[src/rtl/mux4_arb_pkg.sv]
// Shared types and helpers for the 4-input round-robin packet arbiter.
// Holds the requester count, select width, FSM state type and the
// rotating-priority search used in IDLE.
package mux4_arb_pkg;

    localparam int NREQ  = 4;
    localparam int SEL_W = 2;

    typedef enum logic {
        IDLE = 1'b0,
        BUSY = 1'b1
    } state_t;

    typedef struct packed {
        logic             found;
        logic [SEL_W-1:0] idx;
    } pick_t;

    // Rotating-priority search: ptr has the highest priority, then ptr+1, and so on.
    // The loop runs from the lowest priority up, so the last hit written is the winner.
    function automatic pick_t rr_pick(input logic [NREQ-1:0]  valid,
                                      input logic [SEL_W-1:0] ptr);
        pick_t            res;
        logic [SEL_W-1:0] cand;
        res = '0;
        for (int k = NREQ - 1; k >= 0; k--) begin
            cand = ptr + SEL_W'(k);
            if (valid[cand]) begin
                res.found = 1'b1;
                res.idx   = cand;
            end
        end
        return res;
    endfunction

endpackage

[src/rtl/mux4_word.sv]
// Combinational WIDTH-bit 4:1 word mux; word i sits at data[i*WIDTH +: WIDTH].
module mux4_word
    import mux4_arb_pkg::*;
#(
    parameter int WIDTH = 8
) (
    input  logic [NREQ*WIDTH-1:0] data,
    input  logic [SEL_W-1:0]      sel,
    output logic [WIDTH-1:0]      y
);

    // Select one requester word.
    always_comb begin
        y = '0;
        unique case (sel)
            2'd0: y = data[0*WIDTH +: WIDTH];
            2'd1: y = data[1*WIDTH +: WIDTH];
            2'd2: y = data[2*WIDTH +: WIDTH];
            2'd3: y = data[3*WIDTH +: WIDTH];
            default: y = '0;
        endcase
    end

endmodule

[src/rtl/mux4_rr_arbiter.sv]
// Round-robin arbiter sharing one valid/ready/last channel between 4 requesters.
// A grant is held for a whole packet; the beat path is a combinational
// pass-through of the granted requester.
// Optional build macro MUX4_RR_ARBITER_STATS_EN adds per-requester
// saturating win counters on port grant_cnt.
//
// state | meaning
// ------+---------------------------------------------------------------
// IDLE  | no grant held; outputs quiet; winner of rr_pick registered
// BUSY  | grant_sel owns the channel until its last beat is accepted
module mux4_rr_arbiter
    import mux4_arb_pkg::*;
#(
    parameter int WIDTH = 8
) (
    input  logic                  clk,
    input  logic                  rst,
    input  logic [NREQ-1:0]       req_valid,
    input  logic [NREQ*WIDTH-1:0] req_data,
    input  logic [NREQ-1:0]       req_last,
    output logic [NREQ-1:0]       req_ready,
    output logic                  out_valid,
    output logic [WIDTH-1:0]      out_data,
    output logic                  out_last,
    input  logic                  out_ready,
    output logic [SEL_W-1:0]      grant_sel,
`ifdef MUX4_RR_ARBITER_STATS_EN
    output logic [NREQ*16-1:0]    grant_cnt,
`endif
    output logic                  busy
);

    state_t           state;
    logic [SEL_W-1:0] ptr;
    pick_t            pick;
    logic [WIDTH-1:0] mux_y;
    logic             xfer;

    assign pick = rr_pick(req_valid, ptr);
    assign xfer = out_valid & out_ready;

    mux4_word #(.WIDTH(WIDTH)) u_data_mux (
        .data (req_data),
        .sel  (grant_sel),
        .y    (mux_y)
    );

    // Granted requester passes straight through while BUSY; everything is quiet in IDLE.
    always_comb begin
        out_valid = 1'b0;
        out_last  = 1'b0;
        out_data  = '0;
        req_ready = '0;
        busy      = (state == BUSY);
        if (state == BUSY) begin
            out_valid            = req_valid[grant_sel];
            out_last             = req_last[grant_sel];
            out_data             = mux_y;
            req_ready[grant_sel] = out_ready;
        end
    end

    // Arbitration FSM: latch a winner in IDLE, release after the last beat transfers.
    always_ff @(posedge clk) begin
        if (rst) begin
            state     <= IDLE;
            ptr       <= '0;
            grant_sel <= '0;
        end else begin
            unique case (state)
                IDLE: begin
                    if (pick.found) begin
                        grant_sel <= pick.idx;
                        state     <= BUSY;
                    end
                end
                BUSY: begin
                    // Priority rotates to the requester after the one just served; 2-bit wrap.
                    if (xfer && out_last) begin
                        ptr   <= grant_sel + SEL_W'(1);
                        state <= IDLE;
                    end
                end
                default: state <= IDLE;
            endcase
        end
    end

`ifdef MUX4_RR_ARBITER_STATS_EN
    // Count arbitration wins per requester, saturating at all-ones.
    always_ff @(posedge clk) begin
        if (rst) begin
            grant_cnt <= '0;
        end else if (state == IDLE && pick.found) begin
            for (int i = 0; i < NREQ; i++) begin
                if (pick.idx == SEL_W'(i) && grant_cnt[i*16 +: 16] != 16'hFFFF) begin
                    grant_cnt[i*16 +: 16] <= grant_cnt[i*16 +: 16] + 16'd1;
                end
            end
        end
    end
`endif

endmodule

[config.mk]
export PLATFORM = asap7
export DESIGN_NAME = mux4_rr_arbiter
export DESIGN_NICKNAME = d
export VERILOG_FILES = /design/src/rtl/mux4_arb_pkg.sv /design/src/rtl/mux4_word.sv /design/src/rtl/mux4_rr_arbiter.sv
export SDC_FILE = /design/constraint.sdc
export NUM_CORES = 1
export LEC_CHECK = 0
export BUFFER_PORTS_ARGS = -buffer_cell BUFx2_ASAP7_75t_R
export CORE_ASPECT_RATIO = 0.9
export CORE_MARGIN = 1
export CORE_UTILIZATION = 38
export CORNER = TC
export CTS_CLUSTER_DIAMETER = 5
export CTS_CLUSTER_SIZE = 24
export DETAILED_ROUTE_END_ITERATION = 10
export PLACE_DENSITY = 0.77
export RECOVER_POWER = 100
export SLEW_MARGIN = 15
export SYNTH_ARGS = -nofsm -noshare
export SYNTH_HDL_FRONTEND = slang
export SYNTH_SLANG_ARGS = --single-unit
[constraint.sdc]
# times in ps, capacitances in fF
create_clock -name clk -period 315 [get_ports clk]
set_input_delay 63 -clock clk [delete_from_list [all_inputs] [get_ports clk]]
set_output_delay 63 -clock clk [all_outputs]
set_load 1 [all_outputs]
# --- Word level (Yosys, flattened, before mapping) ---
# Index checks and enable logic that the tools add are counted.
word_totals:
  elab_cells: 50
  output_inout_bits: 17
  regBits: 5
  memories: 0
  mem_bits_ro: 0
  inputBits: 43
  mem_bits_rw: 0
  latch_bits: 0
classes:
  shifts: 0
  n_eq_ne: 3
  addsub: 4
  bitwise: 3
  mux: 26
  div_mod_pow: 0
  n_mul: 0
  n_lt_le_gt_ge: 6
  n_reduce_logical: 5
op_table:
  columns: ["op", "n"]
  rows:
  - ["one-hot mux 8 bit (4 select lines)", 1]
  - ["< comparator 2 x 3 -> 1 bit (second input constant)", 5]
  - ["binary-select mux 1 bit (select 2 bit)", 6]
  - ["2-to-1 mux 3 bit", 4]
  - ["2-to-1 mux 1 bit", 11]
  - ["2-to-1 mux 8 bit", 1]
  - ["adder 2 x 1 -> 2 bit (second input constant)", 2]
  - ["adder 2 bit (second input constant)", 2]
  - ["AND 4 bit", 1]
  - ["== test 2 bit (second input constant)", 2]
  - ["2-to-1 mux 4 bit", 1]
  - ["AND reduction 2 bit", 2]
  - ["demux 1 bit (select 2 bit)", 1]
  - ["== test 2 x 1 -> 1 bit (second input constant)", 1]
  - ["greater-or-equal comparator 2 x 1 -> 1 bit (second input constant)", 1]
  - ["logical AND 1 bit", 2]
  - ["zero test 2 bit", 1]
  - ["one-hot mux 1 bit (2 select lines)", 1]
  - ["AND 1 bit", 1]
  - ["inverter 1 bit", 1]

# --- Logic depth before layout (Yosys ltp) ---
# Gate-level depths: netlist (run 1).
logic_depth:
  ltp_word: 9
  ltp_mapped: 6
  depth_no_buf: 5

# --- By module ---
# A second synthesis (run 1) with hierarchy kept.
hier_totals:
  hier_cells: 139
  area_unflattened_um2: 13.691
modules_own_cells:
  columns: ["module", "n_inst", "cells_per_inst", "area_per_inst_um2", "seq_area_each_um2"]
  rows:
  - ["mux4_rr_arbiter", 1, 79, 8.150, 1.458]
  - ["mux4_word", 1, 60, 5.540, 0.000]

# --- Worst setup path after synthesis (run 1) ---
# Ideal clock, no wire load.
synth_path:
  kind: "register to output"
  startpoint: "reg grant_sel[0]"
  endpoint: "out out_data[2]"
  n_path_buf: 3
  setup_slack_ps: 27.8
  path_stages_with_launch: 7
  t_arrival_ps: 224.2
  path_cell_list: "DFFHQNx1 BUFx6f BUFx2 BUFx2 AND2x2 AO21x1 OA211x2"
synth_between:
  elab_chain_cells: 3
  word_cells_on_any_way: 6
synth_rtl:
  columns: ["item", "line", "rtl"]
  rows:
  - ["start, declared", "mux4_rr_arbiter.sv:26", "output logic [SEL_W-1:0] grant_sel,"]
  - ["start signal, assigned", "mux4_rr_arbiter.sv:73", "grant_sel <= pick.idx;"]
  - ["== test 2 bit (tied with other cells)", "mux4_word.sv:15", "unique case (sel)"]
  - ["one-hot mux 8 bit (4 select lines) *", "mux4_word.sv:15", null]
  - ["2-to-1 mux 8 bit *", "mux4_rr_arbiter.sv:55", "if (state == BUSY) begin"]
  - ["end, declared", "mux4_rr_arbiter.sv:23", "output logic [WIDTH-1:0] out_data,"]
# Mark *: on every way between the ends. The rest lies on a longest branch, timed or not.

# --- Final worst setup path (run 1) ---
layout_path:
  startpoint: "reg grant_sel[0]"
  endpoint: "out out_data[5]"
# Same word-level chain as after synthesis.

==> out/qor.csv, run 1 <==
metric,value,unit
status,"finished, violations left",
violations,negative setup slack,
dpl_cell_area,16.3,um2
fillCellCount,157,
gp_congestion,0.509,
setup_viol,8,
ys_seq_elements,5,
drcViolationCount,0,
hold_class,in2reg,
grtUsageTotal,7.74,%
grt_pass1_wl,550,um
switchingPower,34.1,uW
mappedNetlistArea,11.1,um2
syn_nets,155,
path_clk_slew,13,ps
cts_buffers,3,
dp.cells,205,
initial_core_util,40.6,%
fp.coreArea,27.3,um2
m2Wirelength,100,um
vias_per_cell,6.07,
clock_sinks,5,
port_buffers,59,
arrival,260,ps
leakage,16.3,nW
cap_violations,0,
synth_top_area_share,18.9,%
cts_max_level,1,
overflow,0,
irDropWorstVdd,0.00278,V
min_delay_path_depth,2,
grt_pass1_vias,1352,
n_antenna_cell,0,
cp_data_required_time,252,ps
ys_warn_count,1,
startpoint_type,flop,
r2r_cells,6,
tns,-45.7,ps
first_iter_violations,14,
cts_tree,done,
cp_top_family,flip-flops,
critPathMaxStageDelay,75,ps
routed_wl,338,um
wire_per_inst,1.58,um
wl_m3,150,um
async_flop_share,0,%
cp_num_buf_inv,2,
swShare,31.8,%
seq_power_share,21.6,%
drive_gt1_share,68.0,%
p_comb_share,59.4,%
die_w,7.70,um
vias,1299,
powerDensity,6140,mW/mm2
rows,18,
fin_crit_sh,102,%
holdBufCountCts,0,
p_clk_share,18.9,%
slowest_stage,DFFHQNx2,
final_area,17.5,um2
antenna_left,0,
grt_max_degree,20,
skew,1.84,ps
synth_area_leaders,"OA211x2, AO21x1, AND2x2, DFFHQNx1, OR2x2",
dr_wl_m4,67,um
die_y,7.13,um
cts_root_buffer,BUFx2,
clock_path_buffers,2,
first_pass_iters,4,
p_int,73.2,uW
clk_latency,36,ps
top_layer,M5,
io_pins,60,
final_max_slew_viol_count,0,
syn_to_final_growth,57.7,%
dp_hpwl,270,um
worstPathMaxFanout,7,
syn_inst,112,
syn_area_per_cell,0.0991,um2
die_area,54.8,um2
hold_viol,0,
relSlewSlack,71.3,%
cp.depth,6,
hold-worst-slack,38.9,ps
max_freq,3.10,GHz
synthDistinctLibCells,21,
synth_seq_area_share,13.1,%
setup.worst_path.end_class,output pin,
grt_setup_unrepaired,yes,
cp_cell_sequence,BUFx6f -> AND2x2 -> AO21x1 -> OR2x2 -> OA211x2 -> BUFx3,
layout_min_cycle_time,323,ps
stdcell_count,214,
synth_ff_type,DFFHQNx1,
synth_top_area_cell,OA211x2,
worst_slew_pin_slew,91.8,ps
fin_nets,222,
critical_path_class,reg2out,
setup_slack,-7.64,ps
cell usage after synthesis (all sizes together), types with 2 or more instances:
master  number
DFFHQN       5
OAI21        2
NAND2        7
OA21         2
INV         14
BUF          7
AO21        20
OR2          8
AND4         3
OR3          3
OA211       18
AND2        17
through the flow:
stage / setup WS, ps / power (mW) / utilization, %
3_5_place_dp: 30.4 / 0.0806 / 59.7
6_report: -7.64 / 0.107 / 64.1
4_1_cts: -6.34 / 0.106 / 63.5
2_1_floorplan: 27.8 / 0.0619 / -
5_1_grt: -13.5 / 0.111 / 64.1
3_3_place_gp: 34.2 / 0.0798 / 59.7
layout make-up:
cell class | count | area [um2] | area share (%)
Inverter | 14 | 0.642 | 3.67
Timing Repair Buffer | 69 | 5.39 | 30.8
Sequential cell | 5 | 1.47 | 8.42
Clock buffer | 4 | 0.292 | 1.67
Tap cell | 36 | 1.05 | 6.00
Multi-Input combinational cell | 86 | 8.65 | 49.4
cells in the final DEF, fill, tap and decap left out, drive strengths merged:
master  instances
OAI21           2
AO32            1
INV            14
OA211          18
OA21            2
OR2             8
AND4            3
OR4             1
AOI21           1
BUF            73
DFFHQN          5
AO21           20
OR5             1
OR3             3
XOR2            1
NAND2           7
AND2           17
AO221           1
power groups by stage:
stage	registers (mW)	logic [mW]	clock network, mW
2_1_floorplan	0.0231	0.0388	0
3_3_place_gp	0.0231	0.0567	0
3_5_place_dp	0.0232	0.0574	0
4_1_cts	0.0232	0.0626	0.0204
5_1_grt	0.0233	0.0665	0.0215
6_report	0.0232	0.0638	0.0203
per-layer routing:
metal | global-route usage (%) | vias up
M7 | 0 | -
M3 | 14.4 | 105
M2 | 13.5 | 642
M6 | 0 | 0
M5 | 3.86 | 0
M4 | 6.57 | 25
M1 | - | 527
flip-flops by register name (all words and copies together), names as in the netlist:
| register | count |
|---|---|
| busy | 1 |
| ptr | 2 |
| grant_sel | 2 |
worst register-to-register path, stage by stage, from the launching register on:
cell and delay [ps]:
DFFHQNx2 75, BUFx6f 29, BUFx3 19, OA211x2 32, OR5x1 65, NAND2x1 18, OA211x2 28
cells by family after synthesis:
group	synth area share, %
AO/OA/AOI/OAI	42.0
AND/OR/NAND/NOR	32.3
buffers and inverters	11.0
flip-flops	13.1
XOR/XNOR	1.45
final timing paths:
| check | startpoint | to | slack [ps] |
|---|---|---|---|
| worst min register to register | busy | grant_sel[1] | 85 |
| worst max-delay path | grant_sel[0] | out_data[5] | -8 |
| worst min-delay path | rst | grant_sel[1] | 39 |
| worst max register to register | grant_sel[0] | ptr[1] | 36 |
repair_timing:
item | 4_1_cts | 5_1_grt
endpoints found under the setup margin | 8 | 10
gates resized for setup | 13 | 3
pin swaps | 0 | 3
gates cloned | 1 | 0
setup buffers | 4 | 0
(Power assumes the default switching activity.)
==> run 2, diff against run 1 <==
--- a/config.mk
+++ b/config.mk
@@ -8,12 +8,12 @@
 export BUFFER_PORTS_ARGS = -buffer_cell BUFx2_ASAP7_75t_R
 export CORE_ASPECT_RATIO = 0.9
 export CORE_MARGIN = 1
-export CORE_UTILIZATION = 38
+export CORE_UTILIZATION = 43
 export CORNER = TC
 export CTS_CLUSTER_DIAMETER = 5
 export CTS_CLUSTER_SIZE = 24
 export DETAILED_ROUTE_END_ITERATION = 10
-export PLACE_DENSITY = 0.77
+export PLACE_DENSITY = 0.85
 export RECOVER_POWER = 100
 export SLEW_MARGIN = 15
 export SYNTH_ARGS = -nofsm -noshare
==> run 2 against run 1 <==
Effect of this change: the flow still finishes with violations (negative setup slack); global-route usage up 0.76 points; critical path type unchanged; utilization up 7.7 points; fmax up 1.9%; final cell count down 1.4%; non-clock buffer count down 1; critical path depth unchanged; routed wire length down 3.8%; die area down 8.5%; critical endpoint is now out_data[6]; hold slack worse by 1.7 ps; sequential share of layout area about the same; sequential power about the same.
==> out/qor.csv, run 2 (synthesis gave the netlist of run 1 again) <==
metric,value,unit,change
status,"finished, violations left",,unchanged
violations,negative setup slack,,unchanged
port_buffers,59,,unchanged
die_w,7.35,um,was 7.70 um
dp_hpwl,270,um,about the same
final_max_slew_viol_count,0,,unchanged
gp_congestion,0.543,,was 0.509
fin_util,71.8,%,was 64.1%
clk_latency,36,ps,about the same
final_area,17.5,um2,about the same
worstPathMaxFanout,11,,was 7
die_area,50.1,um2,was 54.8 um2
irDropWorstVdd,0.00361,V,was 0.00278 V
hold_class,in2reg,,unchanged
holdBufCountCts,0,,unchanged
first_pass_iters,4,,unchanged
cp_data_required_time,252,ps,about the same
grt_pass1_wl,532,um,was 550 um
slowest_stage,DFFHQNx2,,unchanged
fin_crit_sh,101,%,was 102%
wire_per_inst,1.54,um,was 1.58 um
n_antenna_cell,0,,unchanged
cts_tree,done,,unchanged
clock_sinks,5,,unchanged
startpoint_type,flop,,unchanged
drcViolationCount,0,,unchanged
leakage,16.4,nW,was 16.3 nW
stdcell_count,211,,was 214
vias,1314,,was 1299
grtUsageTotal,8.50,%,was 7.74%
final_cell_mix,"BUFx2, AO21x1, OA211x2",,unchanged
setup_slack,-1.60,ps,was -7.64 ps
drive_gt1_share,68.4,%,was 68.0%
critical_path_class,reg2out,,unchanged
routed_wl,325,um,was 338 um
grt_pass1_vias,1334,,was 1352
path_clk_slew,13,ps,about the same
overflow,0,,unchanged
cts_max_level,1,,unchanged
fin_nets,221,,was 222
setup.worst_path.end_class,output pin,,unchanged
arrival,254,ps,was 260 ps
skew,1.87,ps,was 1.84 ps
critPathMaxStageDelay,69,ps,was 75 ps
initial_core_util,45.7,%,was 40.6%
vias_per_cell,6.23,,was 6.07
powerDensity,6180,mW/mm2,was 6140 mW/mm2
cap_violations,0,,unchanged
first_iter_violations,54,,was 14
dpl_cell_area,16.1,um2,was 16.3 um2
clock_path_buffers,2,,unchanged
die_y,6.82,um,was 7.13 um
layout_min_cycle_time,317,ps,was 323 ps
cp_cell_sequence,BUFx6f -> AND2x2 -> AO21x1 -> OR2x2 -> OA211x2 -> BUFx3,,unchanged
grt_setup_unrepaired,yes,,unchanged
syn_to_final_growth,57.3,%,was 57.7%
rows,17,,was 18
fp.coreArea,24.3,um2,was 27.3 um2
hold_viol,0,,unchanged
antenna_left,0,,unchanged
worst_slew_pin_slew,69.0,ps,was 91.8 ps
cts_buffers,3,,unchanged
layout_commonest_cell,BUFx2,,unchanged
max_freq,3.16,GHz,was 3.10 GHz
relSlewSlack,78.4,%,was 71.3%
setup_viol,4,,was 8
dp.cells,202,,was 205
fillCellCount,127,,was 157
io_pins,60,,unchanged
cts_root_buffer,BUFx2,,unchanged
grt_max_degree,20,,unchanged
[run 2: changes by cell type in the layout (fill, tap and decap cells not counted), sizes merged]
cell,previous run,this run
BUF,73,72
[run 2: per-stage QoR]
stage          power [mW]  hold WS, ps  setup WS, ps  TNS [ps]
2_1_floorplan      0.0619         57.7          27.8         0
3_3_place_gp       0.0792         77.6          32.8         0
3_5_place_dp       0.0801         77.3          26.9         0
4_1_cts             0.105         37.4         -2.25     -6.28
5_1_grt             0.112         35.6         -9.66     -60.6
6_report            0.108         37.2         -1.60     -3.59
[run 2: path summary, 6_finish.rpt]
check,end,cells past startpoint,startpoint,slack [ps]
min,grant_sel[1],2,rst,37
max reg2reg,ptr[0],7,grant_sel[0],35
max,out_data[6],6,grant_sel[0],-2
min reg2reg,grant_sel[1],2,busy,85
[run 2: critical path: cells and delay by family, from the launching register on]
family	cells	cell delay, ps
compound gates	2	55
simple gates	2	44
buf+inv	2	47
flops	1	69
[run 2: cell type report]
cell class | count | area (um2) | share of cell area (%)
inverter | 14 | 0.671 | 3.84
sequential | 5 | 1.47 | 8.44
multi-input combinational | 86 | 8.59 | 49.2
clock buffer | 4 | 0.292 | 1.67
tap | 34 | 0.991 | 5.68
timing repair buffer | 68 | 5.44 | 31.2
[run 2: timing repair]
action / 4_1_cts / 5_1_grt
setup endpoints to repair: 8 / 10
gates resized for setup: 11 / 8
setup buffers: 3 / 1
pin swaps: 0 / 2
gates cloned: 0 / 1
[run 2: per-layer routing]
layer,track usage [%],up-vias,wire (um)
M5,3.89,0,19
M2,14.9,642,97
M1,-,525,-
M7,0,-,0
M3,16.3,121,147
M4,7.01,26,60
M6,0,0,0
[run 2: power breakdown]
| group | internal [mW] | switching, mW | leakage [nW] | total (mW) |
|---|---|---|---|---|
| combinational | 0.0399 | 0.0238 | 15.0 | 0.0637 |
| clock | 0.0127 | 0.00814 | 0.273 | 0.0208 |
| sequential | 0.0209 | 0.00244 | 1.17 | 0.0234 |
| total | 0.0735 | 0.0344 | 16.4 | 0.108 |
==> run 3, diff against run 2 <==
--- a/config.mk
+++ b/config.mk
@@ -7,15 +7,17 @@
 export LEC_CHECK = 0
 export BUFFER_PORTS_ARGS = -buffer_cell BUFx2_ASAP7_75t_R
 export CORE_ASPECT_RATIO = 0.9
-export CORE_MARGIN = 1
-export CORE_UTILIZATION = 43
+export CORE_MARGIN = 3
+export CORE_UTILIZATION = 45
 export CORNER = TC
 export CTS_CLUSTER_DIAMETER = 5
 export CTS_CLUSTER_SIZE = 24
 export DETAILED_ROUTE_END_ITERATION = 10
-export PLACE_DENSITY = 0.85
+export PLACE_DENSITY = 0.84
 export RECOVER_POWER = 100
 export SLEW_MARGIN = 15
 export SYNTH_ARGS = -nofsm -noshare
 export SYNTH_HDL_FRONTEND = slang
+export SYNTH_HIERARCHICAL = 1
+export SYNTH_MINIMUM_KEEP_SIZE = 0
 export SYNTH_SLANG_ARGS = --single-unit
==> run 3 against run 2 <==
Effect of this change: the run now ends clean; area after synthesis increased by 23%; clock skew decreased by 0.35 ps; clock power about the same; sequential share of layout area decreased by 0.80 points; die area increased to 2.6 times the previous value; combinational power increased by 85%; non-clock buffer count decreased by 3; final cell count increased by 12%; sequential power increased by 19%; routed wire length increased by 40%; power increased by 54%; highest routed layer unchanged.
==> out/qor.csv, run 3 <==
metric,value,unit,change
gp_congestion,0.485,,was 0.543
cts_max_level,1,,unchanged
ff_latch_area,1.46,um2,was 1.47 um2
rows,18,,was 17
hold_class,in2reg,,unchanged
hold_viol,0,,unchanged
synth_compound_area_share,27.9,%,was 42.0%
cts_buffers,3,,unchanged
dp.cells,231,,was 202
ys_seq_elements,5,,unchanged
initial_core_util,48.8,%,was 45.7%
async_flop_share,0,%,unchanged
cts_tree,done,,unchanged
overflow,0,,unchanged
synth_simple_gate_area_share,43.0,%,was 32.3%
leakage,16.4,nW,about the same
mappedNetlistArea,13.7,um2,was 11.1 um2
layout_commonest_cell,BUFx2,,unchanged
clock_path_buffers,2,,unchanged
synth_fa_ha_area_share,0,%,unchanged
die_area,133,um2,was 50.1 um2
synth_seq_area_share,10.6,%,was 13.1%
relSlewSlack,74.2,%,was 78.4%
port_buffers,59,,unchanged
arrival,244,ps,was 254 ps
cp_cell_sequence,INVx2 -> BUFx6f -> NAND2x1 -> OA211x2 -> NOR2x2 -> AND2x2 -> BUFx2,,was BUFx6f -> AND2x2 -> AO21x1 -> OR2x2 -> OA211x2 -> BUFx3
fillCellCount,154,,was 127
syn_area_per_cell,0.0985,um2,was 0.0991 um2
critPathMaxStageDelay,57,ps,was 69 ps
setup.worst_path.end_class,output pin,,unchanged
synth_area_leaders,"OA211x2, NAND2x1, DFFHQNx1, INVx1, NOR2x2",,"was OA211x2, AO21x1, AND2x2, DFFHQNx1, OR2x2"
dp_hpwl,415,um,was 270 um
worstHoldStart,rst,,unchanged
worstPathMaxFanout,14,,was 11
synth_comb_area_leader,simple AND/OR/NAND/NOR gates,,was compound AO/OA/AOI/OAI gates
ys_warn_count,33,,was 1
synth_top_area_share,20.4,%,was 18.9%
hold_end,grant_sel[0],,was grant_sel[1]
syn_nets,182,,was 155
worstReg2RegStart,grant_sel[0],,unchanged
grt_pass1_vias,1380,,was 1334
syn_to_final_growth,39.4,%,was 57.3%
cp_num_buf_inv,3,,was 2
vias,1384,,was 1314
fin_crit_sh,97.5,%,was 101%
r2r_cells,6,,was 7
grt_setup_unrepaired,yes,,unchanged
drcViolationCount,0,,unchanged
synth_common_cells,"INVx1, NAND2x1, OA211x2",,"was AO21x1, OA211x2, AND2x2"
synthXorXnorAreaFrac,1.17,%,was 1.45%
final_max_slew_viol_count,0,,unchanged
first_iter_violations,37,,was 54
syn_inst,139,,was 112
vias_per_cell,5.86,,was 6.23
io_pins,60,,unchanged
fp.coreArea,28.1,um2,was 24.3 um2
cts_root_buffer,BUFx2,,unchanged
skew,1.52,ps,was 1.87 ps
critical_path_class,reg2out,,unchanged
synthDistinctLibCells,22,,was 21
stdcell_count,236,,was 211
clock_sinks,5,,unchanged
die_w,11.8,um,was 7.35 um
slowest_stage,DFFHQNx1,,was DFFHQNx2
status,"finished, final reports clean",,"was finished, violations left"
die_y,11.2,um,was 6.82 um
powerDensity,8710,mW/mm2,was 6180 mW/mm2
r2r-end,ptr[1],,was ptr[0]
grt_max_degree,18,,was 20
final_cell_mix,"BUFx2, INVx1, NAND2x1, OA211x2, AND2x2",,"was BUFx2, AO21x1, OA211x2"
n_antenna_cell,0,,unchanged
setup_viol,0,,was 4
hold-worst-slack,58.9,ps,was 37.2 ps
min_delay_path_depth,3,,was 2
worst_slew_pin_slew,82.6,ps,was 69.0 ps
clk_latency,36,ps,about the same
path_clk_slew,13,ps,about the same
max_freq,3.26,GHz,was 3.16 GHz
startpoint_type,flop,,unchanged
yosysMostFrequentCell,INVx1,,was AO21x1
first_pass_iters,4,,unchanged
routed_wl,456,um,was 325 um
grtUsageTotal,4.13,%,was 8.50%
multi_input_area,9.87,um2,was 8.59 um2
wire_per_inst,1.93,um,was 1.54 um
fin_nets,244,,was 221
antenna_left,0,,unchanged
grt_pass1_wl,678,um,was 532 um
cp_data_required_time,252,ps,about the same
rrSetupSlack,47,ps,was 35 ps
synth_top_area_cell,OA211x2,,unchanged
cap_violations,0,,unchanged
drive_gt1_share,58.0,%,was 68.4%
cp_top_family,buffers and inverters,,was flip-flops
layout_min_cycle_time,307,ps,was 317 ps
irDropWorstVdd,0.00485,V,was 0.00361 V
synth_ff_type,DFFHQNx1,,unchanged
run 3: changes by cell type after synthesis, sizes merged, moves of 2 or more:
| cell | delta |
|---|---|
| OR3 | +2 |
| OR2 | -8 |
| INV | +17 |
| NAND2 | +17 |
| AO21 | -13 |
| AND3 | +6 |
| OA211 | +6 |
| NOR2 | +8 |
| AND2 | -7 |
| OR4 | +2 |
run 3: layer usage:
layer | GRT usage (%) | vias up | wire, um
M2 | 5.85 | 662 | 121
M7 | 0 | - | 0
M3 | 7.70 | 96 | 196
M1 | - | 583 | -
M4 | 2.82 | 43 | 60
M6 | 0 | 0 | 0
M5 | 4.35 | 0 | 76
run 3: kinds of logic after synthesis:
logic type | count (synthesis)
and+or+nand+nor | 60
buffers and inverters | 39
AOI/OAI and AO/OA | 34
DFF | 5
xor gates and xnor gates | 1
run 3: tightest hold or removal path: stages:
cell,delay (ps)
BUFx2,15
AO21x1,16
NOR3x1,13
run 3: how the worst max path moves through the flow:
stage | to | slack, ps | depth (start not counted) | start
CTS | out_data[3] | 3 | 7 | grant_sel[1]
floorplan | out_data[0] | 28 | 7 | grant_sel[0]
detailed placement | out_data[3] | 33 | 7 | grant_sel[1]
global placement | out_data[6] | 41 | 7 | grant_sel[1]
finish | out_data[3] | 8 | 7 | grant_sel[1]
global route | out_data[3] | -2 | 7 | grant_sel[1]
run 3: layout make-up:
type | count | area share, %
tap | 36 | 5.50
clock buffer | 4 | 1.53
timing repair buffer | 65 | 26.4
multi-input combinational | 95 | 51.7
inverter | 31 | 7.26
sequential | 5 | 7.64
run 3: power by group:
group	total [mW]	switching (mW)	internal (mW)
Sequential	0.0279	0.00431	0.0236
Clock	0.0208	0.00807	0.0127
Combinational	0.118	0.0530	0.0646
Total	0.166	0.0654	0.101
run 3: stage by stage:
step / TNS [ps] / instance area [um2] / util, % / total power [mW] / setup WS [ps]
after floorplan: 0 / 13.7 / - / 0.117 / 27.6
after global placement: 0 / 18.5 / 66.0 / 0.142 / 41.4
after detailed placement: 0 / 18.5 / 66.0 / 0.144 / 33.4
after CTS: 0 / 19.0 / 67.5 / 0.166 / 3.20
after global routing: -4.80 / 19.1 / 68.0 / 0.174 / -2.28
final: 0 / 19.1 / 68.0 / 0.166 / 7.82
run 3: what timing repair did:
action / CTS / global route
setup endpoints to repair: 4 / 10
setup buffers: 1 / 0
hold buffers: 0 / 0
pin swaps: 0 / 7
resized for setup: 1 / 7
